### src/rtl/msg_write_sequencer.sv
// Sequences receiver bytes into storage: particle bytes are packed into a word and
// written via req/ack to a slot; map bytes are written one per strobe to an auto-incrementing address.
module msg_write_sequencer #(
  parameter int unsigned PARTICLE_MESSAGE_LENGHT = 8,
  parameter int unsigned MAP_MESSAGE_LENGHT      = 16,
  parameter int unsigned NUM_PARTICLES           = 16,
  parameter int unsigned MAP_DEPTH_BYTES         = 64
) (
  input  logic                                 clk,
  input  logic                                 reset,
  input  logic [7:0]                           msg_in,
  input  logic                                 msg_valid,
  input  logic                                 particle_flag,
  input  logic                                 map_flag,
  output logic                                 particle_wr_en,
  output logic [$clog2(NUM_PARTICLES)-1:0]     particle_wr_addr,
  output logic [PARTICLE_MESSAGE_LENGHT*8-1:0] particle_wr_data,
  input  logic                                 particle_wr_ack,
  output logic                                 map_wr_en,
  output logic [$clog2(MAP_DEPTH_BYTES)-1:0]   map_wr_addr,
  output logic [7:0]                           map_wr_data,
  output logic                                 particle_set_done,
  output logic                                 map_loaded,
  output logic                                 overflow_err,
  output logic                                 protocol_err
);

  localparam int unsigned PW     = PARTICLE_MESSAGE_LENGHT * 8;
  localparam int unsigned SW     = $clog2(NUM_PARTICLES);
  localparam int unsigned AW     = $clog2(MAP_DEPTH_BYTES);
  localparam int unsigned MAXLEN = (PARTICLE_MESSAGE_LENGHT > MAP_MESSAGE_LENGHT) ?
                                   PARTICLE_MESSAGE_LENGHT : MAP_MESSAGE_LENGHT;
  localparam int unsigned CW     = $clog2(MAXLEN + 1);

  localparam logic [CW-1:0] PLEN      = CW'(PARTICLE_MESSAGE_LENGHT);
  localparam logic [CW-1:0] MLEN      = CW'(MAP_MESSAGE_LENGHT);
  localparam logic [SW-1:0] LAST_SLOT = SW'(NUM_PARTICLES - 1);
  localparam logic [AW-1:0] LAST_ADDR = AW'(MAP_DEPTH_BYTES - 1);

  typedef enum logic [1:0] {S_IDLE, S_PART, S_MAP} state_t;

  state_t          state_q, state_d;
  logic            msg_valid_q;
  logic            stb;
  logic [CW-1:0]   cnt_q, cnt_d, cnt_inc;
  logic [PW-1:0]   shift_q, shift_d, shift_nx;
  logic            word_done, map_wr, proto_set;

  logic            pend_q;
  logic [PW-1:0]   hold_q;
  logic [SW-1:0]   slot_q;
  logic            set_done_q, ovf_q, proto_q;
  logic            men_q, mloaded_q;
  logic [AW-1:0]   maddr_q, mptr_q;
  logic [7:0]      mdata_q;

  always_comb begin
    stb       = msg_valid & ~msg_valid_q;
    cnt_inc   = cnt_q + 1'b1;
    // Older bytes fall off the top once a full message has been shifted in,
    // so no explicit clear is needed when a new message starts.
    shift_d   = (shift_q << 8) | PW'(msg_in);
    state_d   = state_q;
    cnt_d     = cnt_q;
    shift_nx  = shift_q;
    word_done = 1'b0;
    map_wr    = 1'b0;
    proto_set = 1'b0;
    unique case (state_q)
      S_IDLE: begin
        if (stb) begin
          if (particle_flag && !map_flag) begin
            shift_nx = shift_d;
            if (PLEN == CW'(1)) begin
              word_done = 1'b1;
            end else begin
              cnt_d   = CW'(1);
              state_d = S_PART;
            end
          end else if (map_flag && !particle_flag) begin
            map_wr = 1'b1;
            if (MLEN != CW'(1)) begin
              cnt_d   = CW'(1);
              state_d = S_MAP;
            end
          end else begin
            proto_set = 1'b1;
          end
        end
      end
      S_PART: begin
        if (!particle_flag) begin
          proto_set = 1'b1;
          cnt_d     = '0;
          state_d   = S_IDLE;
        end else if (stb) begin
          shift_nx = shift_d;
          if (cnt_inc == PLEN) begin
            word_done = 1'b1;
            cnt_d     = '0;
            state_d   = S_IDLE;
          end else begin
            cnt_d = cnt_inc;
          end
        end
      end
      S_MAP: begin
        if (!map_flag) begin
          proto_set = 1'b1;
          cnt_d     = '0;
          state_d   = S_IDLE;
        end else if (stb) begin
          map_wr = 1'b1;
          if (cnt_inc == MLEN) begin
            cnt_d   = '0;
            state_d = S_IDLE;
          end else begin
            cnt_d = cnt_inc;
          end
        end
      end
      default: begin
        cnt_d   = '0;
        state_d = S_IDLE;
      end
    endcase
  end

  always_ff @(posedge clk or negedge reset) begin
    if (!reset) begin
      msg_valid_q <= 1'b0;
      state_q     <= S_IDLE;
      cnt_q       <= '0;
      shift_q     <= '0;
      pend_q      <= 1'b0;
      hold_q      <= '0;
      slot_q      <= '0;
      set_done_q  <= 1'b0;
      ovf_q       <= 1'b0;
      proto_q     <= 1'b0;
      men_q       <= 1'b0;
      maddr_q     <= '0;
      mptr_q      <= '0;
      mdata_q     <= '0;
      mloaded_q   <= 1'b0;
    end else begin
      msg_valid_q <= msg_valid;
      state_q     <= state_d;
      cnt_q       <= cnt_d;
      shift_q     <= shift_nx;
      if (proto_set) proto_q <= 1'b1;

      set_done_q <= 1'b0;
      if (pend_q && particle_wr_ack) begin
        slot_q     <= slot_q + 1'b1;
        set_done_q <= (slot_q == LAST_SLOT);
      end
      // A completing write frees the hold register in the same cycle a new word may land.
      if (word_done) begin
        if (!pend_q || particle_wr_ack) begin
          hold_q <= shift_d;
          pend_q <= 1'b1;
        end else begin
          ovf_q <= 1'b1;
        end
      end else if (pend_q && particle_wr_ack) begin
        pend_q <= 1'b0;
      end

      men_q     <= map_wr;
      mloaded_q <= 1'b0;
      if (map_wr) begin
        mdata_q   <= msg_in;
        maddr_q   <= mptr_q;
        mptr_q    <= mptr_q + 1'b1;
        mloaded_q <= (mptr_q == LAST_ADDR);
      end
    end
  end

  assign particle_wr_en    = pend_q;
  assign particle_wr_addr  = slot_q;
  assign particle_wr_data  = hold_q;
  assign particle_set_done = set_done_q;
  assign overflow_err      = ovf_q;
  assign protocol_err      = proto_q;
  assign map_wr_en         = men_q;
  assign map_wr_addr       = maddr_q;
  assign map_wr_data       = mdata_q;
  assign map_loaded        = mloaded_q;

endmodule
### config.mk
export PLATFORM = asap7
export DESIGN_NAME = msg_write_sequencer
export DESIGN_NICKNAME = d
export VERILOG_FILES = /design/src/rtl/msg_write_sequencer.sv
export SDC_FILE = /design/constraint.sdc
export NUM_CORES = 1
export LEC_CHECK = 0
export BUFFER_PORTS_ARGS = -buffer_cell BUFx4_ASAP7_75t_R
export CORE_AREA = 1.2 1.2 22.1 14
export CORNER = WC
export CTS_CLUSTER_DIAMETER = 15
export DETAILED_ROUTE_END_ITERATION = 8
export DIE_AREA = 0 0 23.3 15.2
export PLACE_DENSITY = 0.69
export SLEW_MARGIN = 20
export SYNTH_ARGS = -nofsm -noshare
export SYNTH_HDL_FRONTEND = slang
export SYNTH_SLANG_ARGS = --single-unit
### constraint.sdc
# times in ps, capacitances in fF
create_clock -name clk -period 600 [get_ports clk]
set_clock_uncertainty 20 [all_clocks]
set_input_delay 60 -clock clk [delete_from_list [all_inputs] [get_ports clk]]
set_output_delay 60 -clock clk [all_outputs]
set_load 5 [all_outputs]
Word-level counts from Yosys, hierarchy flattened
Index checks and enable logic that the tools add are counted.

operators by class
  add/sub/neg operators = 3
  equality and inequality tests = 16
  multiplexer cells = 46
  bitwise operators = 4
  reduce and logical (&&, ||, !) cells = 16

operators with widths
  cell                                                                    number
  56-bit two-way mux                                                      4
  56-bit case mux with 2 select lines                                     1
  64-bit by 8-bit OR with 64-bit output                                   1
  5-bit two-way mux                                                       9
  1-bit two-way mux                                                       19
  2-bit two-way mux                                                       9
  3-bit != test (second input constant)                                   5
  5-bit case mux with 3 select lines                                      1
  2-bit != test (second input constant)                                   4
  6-bit by 1-bit adder with 6-bit output (second input constant)          1
  6-bit equality test (second input constant)                             1
  2-bit case mux with 3 select lines                                      1
  2-bit AND reduction                                                     3
  6-bit AND reduction                                                     1
  5-bit by 1-bit adder with 5-bit output (second input constant)          1
  5-bit by 4-bit equality test with 1-bit output (second input constant)  1
  5-bit equality test (second input constant)                             1
  5-bit AND reduction                                                     1
  4-bit by 1-bit adder with 4-bit output (second input constant)          1
  4-bit equality test (second input constant)                             1
  4-bit AND reduction                                                     1
  2-bit nonzero test                                                      2
  1-bit logical AND                                                       3
  1-bit logical NOT                                                       3
  other kinds (9)                                                         10

storage, ports and cells
  register bits after elaboration = 158
  bits of input ports = 14
  output and inout bits = 88
  logic and storage cells = 100

Logic depth before layout (Yosys ltp)
Gate-level depths: netlist (run 1).

  word-level depth = 8
  mapped depth = 8
  gate-level depth less buffers = 5

Worst setup path after synthesis (run 1)
Ideal clock, no wire load.

  path type = register -> register
  start point = reg state_q[1]
  end point = reg cnt_q[4]
  setup time = 39.2 ps
  arrival time = 381.0 ps
  data required time = 540.8 ps
  path slack = 159.8 ps
  stages on the path, launching flop included = 7
  path buffers = 1
  period minus slack after synthesis = 440.2 ps
  path through = DFFASRHQNx1 -> BUFx3 -> AO22x1 -> AOI22x1 -> INVx1 -> OR5x1 -> OAI21x1

between the ends
  longest elaborated chain between the ends = 3

ends and longest elaborated chain
  element                                                   line  text
  from (decl)                                               42    state_t state_q, state_d;
  from (signal assigned)                                    148   state_q <= state_d;
  2-bit equality test, or another cell as far along         69    unique case (state_q)
  3-bit != test (no line) or 2-bit != test (tied branches)  n/a
  4-bit AND reduction (no line)                             n/a
  to (signal assigned)                                      149   cnt_q <= cnt_d;
  to (decl)                                                 45    logic [CW-1:0] cnt_q, cnt_d, cnt_inc;

Parallel ways exist; a longest one is shown, timed or not.
A chain may end at the register's enable or synchronous reset.

Final worst setup path (run 1)
  start point = reg state_q[0]
  end point = reg mptr_q[5]

between the ends
  longest elaborated chain between the ends = 2

ends and longest elaborated chain
  element                                                   line  text
  2-bit equality test or 2-bit logical NOT (tied branches)  69
  1-bit case mux with 2 select lines *                      69
  to (signal assigned)                                      175   mptr_q <= mptr_q + 1'b1;
  to (decl)                                                 54    logic [AW-1:0] maddr_q, mptr_q;

Mark *: on every way between the ends. The rest lies on a longest branch, timed or not.

==> results of run 1 <==
==> metrics by stage <==
| stage | std cells | total power [uW] | hold WS (ps) | util, % | setup WS, ps |
|---|---|---|---|---|---|
| 3_3_place_gp | 972 | 497 | 61.1 | 46.8 | 106 |
| 6_report | 1031 | 735 | 3.65 | 49.8 | 87.6 |
| 3_5_place_dp | 972 | 498 | 61.2 | 46.8 | 94.8 |
| 2_1_floorplan | 807 | 455 | 11.8 | - | 160 |
| 5_1_grt | 1031 | 759 | 0.924 | 49.8 | 74.0 |
| 4_1_cts | 1031 | 738 | 0.789 | 49.8 | 90.1 |
==> layer usage <==
metal | GRT usage (%) | up-vias | share of wire, %
M7 | 0 | - | 0
M6 | 0 | 0 | 0
M5 | 1.84 | 0 | 2.4
M4 | 2.96 | 67 | 9.3
M3 | 13.0 | 345 | 46
M2 | 18.4 | 3819 | 43
M1 | - | 2486 | -
==> where the power goes <==
group	internal, uW	total [uW]	switching [uW]	leakage (uW)
registers	291	340	48.2	0.438
clock network	147	239	91.5	0.116
logic	74.6	156	81.0	0.873
total	513	735	221	1.43
==> flip-flops by register name (all words and copies together), names as in the netlist <==
name	flops
cnt_q	5
particle_set_done	1
particle_wr_addr	4
map_wr_addr	6
shift_q	56
mptr_q	6
overflow_err	1
map_loaded	1
map_wr_en	1
msg_valid_q	1
particle_wr_data	64
state_q	2
map_wr_data	8
particle_wr_en	1
protocol_err	1
==> kinds of logic after synthesis <==
| family | share of synthesized area [%] |
|---|---|
| XOR/XNOR | 1.24 |
| AO/OA/AOI/OAI | 18.1 |
| buffers and inverters | 7.54 |
| other | 0.0424 |
| flip-flops | 58.1 |
| AND/OR/NAND/NOR | 15.0 |
==> cell type report <==
type	instances	area (sq um)	area share [%]
Clock inverter	4	0.379	0.294
Multi-Input combinational cell	348	35.4	27.5
Inverter	103	4.52	3.51
Tap cell	92	2.68	2.08
Tie cell	158	6.91	5.36
Timing Repair Buffer	140	13.7	10.7
Sequential cell	158	59.9	46.5
Clock buffer	28	5.39	4.19
==> timing repair <==
item	in CTS	in global routing
setup buffers	0	0
hold buffers	27	0
endpoints found under the hold margin	124	0
==> worst min-delay path, stage by stage <==
cell and delay [ps]:
BUFx2 19, BUFx2 24, BUFx8 34, BUFx6f 55
==> cells in the final DEF, fill, tap and decap left out, types with 2 or more instances in the layout <==
master         n
OR2x2          2
OR5x1          2
AO22x1         2
BUFx8          5
BUFx6f         4
INVx4          3
XNOR2x2        5
DFFASRHQNx1  158
BUFx2         31
INVx1        102
NAND2x2        2
TIEHIx1      158
BUFx5          2
OR3x1         11
NOR2x1        13
BUFx3          2
OA21x2        18
AND3x1        58
AO21x1        33
AND4x1         5
AND2x2        64
OR4x1          2
OAI21x1        8
AO32x1         3
BUFx10        23
BUFx4        101
AOI21x1      104
XOR2x2         3
NAND2x1        8
==> how the worst min path moves through the flow <==
stage | from | to | cells past startpoint
global route | msg_in[6] | map_wr_data[6]$_DFFE_PN0P_ | 4
floorplan | reset | cnt_q[0]$_DFFE_PN0P_ | 0
CTS | reset | map_wr_data[6]$_DFFE_PN0P_ | 4
detailed placement | protocol_err$_DFFE_PN0P_ | protocol_err$_DFFE_PN0P_ | 1
global placement | protocol_err$_DFFE_PN0P_ | protocol_err$_DFFE_PN0P_ | 1
finish | reset | mptr_q[0]$_DFFE_PN0P_ | 4
==> flow_summary.toml, run 1 <==
[setup_path]
worst-r2r-cell-count = 5
worst_setup_path_end_kind = "flop"
crit_top_cell = "OR3x1"
slowest_delay_ps = 152
crit_cells = 5
crit_fanout = 13
critPathRequiredTime_ps = 673
worstSetupStartpointType = "flop"
endpoint = "mptr_q[5]$_DFFE_PN0P_"
slowest_stage = "DFFASRHQNx1"
path_buf_inv = 0
regToRegSetupSlack_ps = 88
path_cells = "NAND2x2 -> OR3x1 -> OR3x1 -> OR4x1 -> XOR2x2"
cp_data_arrival_time_ps = 585
reg2reg_from = "state_q[0]$_DFFE_PN0P_"
critPathKind = "reg -> reg"
cpLargestDelayFamily = "simple AND/OR/NAND/NOR gates"
crit_start = "state_q[0]$_DFFE_PN0P_"
reg2reg_to = "mptr_q[5]$_DFFE_PN0P_"

[routing]
drt_first_pass_iters = 6
wl_m2_um = 864
wl_per_cell_um = 1.97
drt_iter0_drc = 203
wl_m3_um = 928
drc = 0
wl_m4_um = 189
viasPerCell = 6.52
drtAntennaViolNets = 0
routed_wl_um = 2030
via_count = 6717

[global_routing]
grt_use_total_pct = 7.32
grt_pass1_wl_um = 3290
first_global_vias = 6171
grt_max_degree = 93
grt_overflow = 0

[floorplan]
num_rows = 46
initial_core_util_pct = 39.8
die_y_um = 15.2
coreArea_sq_um = 259
die_area_sq_um = 354
die_x_um = 23.3
boundaryPins = 102

[clock_tree]
cts_tree = "built"
htree_levels = 4
cts-root-buf = "BUFx4"
cts.sinks = 158
insertion_delay_ps = 126
cts_buffers = 17
ctsLongestPathBuffers = 2
clk_pin_slew_ps = 24

[final_layout]
drive_above_1_share_pct = 28.8
fillers = 1283
antenna_cells = 0
area_delta_synth_final_pct = 25.0
fin_nets = 940
final_area_sq_um = 129

[logic_synthesis]
ys.flop_type = "DFFASRHQNx1"
syn_area_sq_um = 103
synth_cell_types = 30
ys_top_cells_by_area = "DFFASRHQNx1, AOI21x1, AND2x2"
async_reset_ff_share_pct = 100
yosysWarnings = 1
synthTopCellsByCount = "DFFASRHQNx1, AOI21x1, INVx1, AND2x2, AND3x1"
yosysTopAreaCellShare_pct = 58.1
syn_inst = 650
yosysSeqAreaShare_pct = 58.1
yosys.area.top_type = "DFFASRHQNx1"
synth.avg_cell_area_sq_um = 0.159
synth-seq-cells = 158
synth.most_common_cell = "DFFASRHQNx1"

[sta]
layout_min_cycle_time_ps = 512
relSlewSlack_pct = 33.4
slew_violations = 0
period_share_pct = 85.4
fmax_ghz = 1.95
finalSetupViolations = 0
rsz0062_at_grt = "false"
worstMarginPinSlew_ps = 213
setup_tns_ps = 0
hold_viol = 0

[place]
portBuffers = 101
place_area_sq_um = 121
dp_hpwl_um = 1400
gp_congestion = 0.530

[job]
max-cap-violations = 0

[power]
p_leak_uw = 1.43
powerDensity_nw_per_um2 = 5700
ir_worst_vdd_uv = 2230

[min_path]
hold_path_class = "in -> async"

[status]
status = "finished clean"
Power figures use the tool's default switching activity.
==> run 2, diff against run 1 <==
- PLACE_DENSITY: 0.69 -> unset
- SLEW_MARGIN: 20 -> unset
==> run 2 against run 1 <==
Against the previous run:
- critical endpoint unchanged
- sequential power barely moved
- setup slack better by 12 ps
- count of clock-buffer cells in the layout unchanged
==> flow_summary.toml, run 2 (synthesis results as in run 1) <==
[global_routing]
first_global_vias = 6127
grt_use_total_pct = 7.24
grt_pass1_wl_um = 3260
grt_max_degree = 81
grt_overflow = 0

[setup_path]
path_cells = "NAND2x2 -> OR3x1 -> OR3x1 -> OR4x1 -> XOR2x2"
critPathKind = "reg -> reg"
crit_start = "state_q[0]$_DFFE_PN0P_"
worstSetupStartpointType = "flop"
reg2reg_to = "mptr_q[5]$_DFFE_PN0P_"
worst-r2r-cell-count = 5
regToRegSetupSlack_ps = 100
reg2reg_from = "state_q[0]$_DFFE_PN0P_"
worst_setup_path_end_kind = "flop"
cp_data_arrival_time_ps = 573
slowest_delay_ps = 149
crit_fanout = 13
slowest_stage = "DFFASRHQNx1"
critPathRequiredTime_ps = 673
crit_top_cell = "OR3x1"

[final_layout]
final_util_pct = 49.8
fin_nets = 943
antenna_cells = 0
final_cell_mix = "DFFASRHQNx1, TIEHIx1, AOI21x1"
area_delta_synth_final_pct = 25.0
drive_above_1_share_pct = 28.8
largest_register_ffs = 64
final_area_sq_um = 129

[power]
ir_worst_vdd_uv = 1650
p_leak_uw = 1.43
p_total_uw = 722
p_clk_share_pct = 31.4
internal_power_uw = 506
pwr-share-comb_pct = 21.6
powerDensity_nw_per_um2 = 5600
p_sw_uw = 214
pwr-share-seq_pct = 47.0
swShare_pct = 29.7

[clock_tree]
insertion_delay_ps = 127
ctsHoldBuffers = 27
ctsLongestPathBuffers = 2
clk_pin_slew_ps = 23
cts-root-buf = "BUFx4"
cts.sinks = 158
postCtsSetupBuffers = 0
htree_levels = 4
cts_tree = "built"
cts_buffers = 17

[routing]
wl_per_cell_um = 1.97
drt_iter0_drc = 179
drtAntennaViolNets = 0
viasPerCell = 6.56
drt_first_pass_iters = 3
via_count = 6774
routed_wl_um = 2030
drc = 0

[floorplan]
die_x_um = 23.3
die_y_um = 15.2
num_rows = 46
boundaryPins = 102
initial_core_util_pct = 39.8
die_area_sq_um = 354
coreArea_sq_um = 259

[status]
status = "finished clean"

[sta]
layout_min_cycle_time_ps = 500
setup_tns_ps = 0
hold_viol = 0
period_share_pct = 83.4
worstMarginPinSlew_ps = 227
fmax_ghz = 2.00
relSlewSlack_pct = 29.1
slew_violations = 0
finalSetupViolations = 0
rsz0062_at_grt = "false"

[min_path]
hold_path_class = "in -> async"

[job]
max-cap-violations = 0

[place]
gp_congestion = 0.536
portBuffers = 101
dp_hpwl_um = 1370
place_area_sq_um = 121
-- run 2: cell type report --
| cell class | instances | area (sq um) |
|---|---|---|
| flip-flops and latches | 158 | 59.9 |
| fillers | 1389 | 130 |
| clock buffers | 28 | 5.23 |
| well taps | 92 | 2.68 |
| repair buffers | 143 | 14.1 |
| clock inverters | 2 | 0.160 |
| tie cells | 158 | 6.91 |
| inverters | 103 | 4.52 |
| multi-input cells | 348 | 35.4 |
-- run 2: critical path: cells and delay by family, from the launching register on --
family / cells / cell delay [ps]
DFF: 1 / 149
and+or+nand+nor: 4 / 244
xor gates and xnor gates: 1 / 52
-- run 2: metal layers --
layer  vias to the layer above  wire [um]  GRT usage [%]
M4                          71        181           3.08
M2                        3864        896           18.5
M1                        2490          -              -
M3                         349        889           12.1
M5                           0         62           2.35
M6                           0          0              0
M7                           -          0              0
-- run 2: power by group through the flow --
stage / clock, uW / sequential [uW] / combinational (uW)
floorplan: 0 / 333 / 123
global placement: 0 / 343 / 153
detailed placement: 0 / 344 / 153
CTS: 230 / 339 / 156
global route: 239 / 342 / 164
finish: 227 / 339 / 156
-- run 2: metrics by stage --
stage / instances / hold WS [ps] / setup slack, ps
global route: 1032 / 0.0921 / 84.9
CTS: 1028 / 1.84 / 99.9
floorplan: 807 / 11.8 / 160
global placement: 971 / 61.7 / 108
detailed placement: 971 / 62.6 / 106
finish: 1032 / 3.23 / 99.7
-- run 2: how the worst max path moves through the flow --
stage | to | slack, ps | cells past startpoint
after floorplan | cnt_q[4]$_DFFE_PN0P_ | 160 | 6
after global placement | mptr_q[5]$_DFFE_PN0P_ | 108 | 5
after detailed placement | mptr_q[5]$_DFFE_PN0P_ | 106 | 5
after CTS | mptr_q[5]$_DFFE_PN0P_ | 100 | 5
after global routing | mptr_q[5]$_DFFE_PN0P_ | 85 | 5
final | mptr_q[5]$_DFFE_PN0P_ | 100 | 5
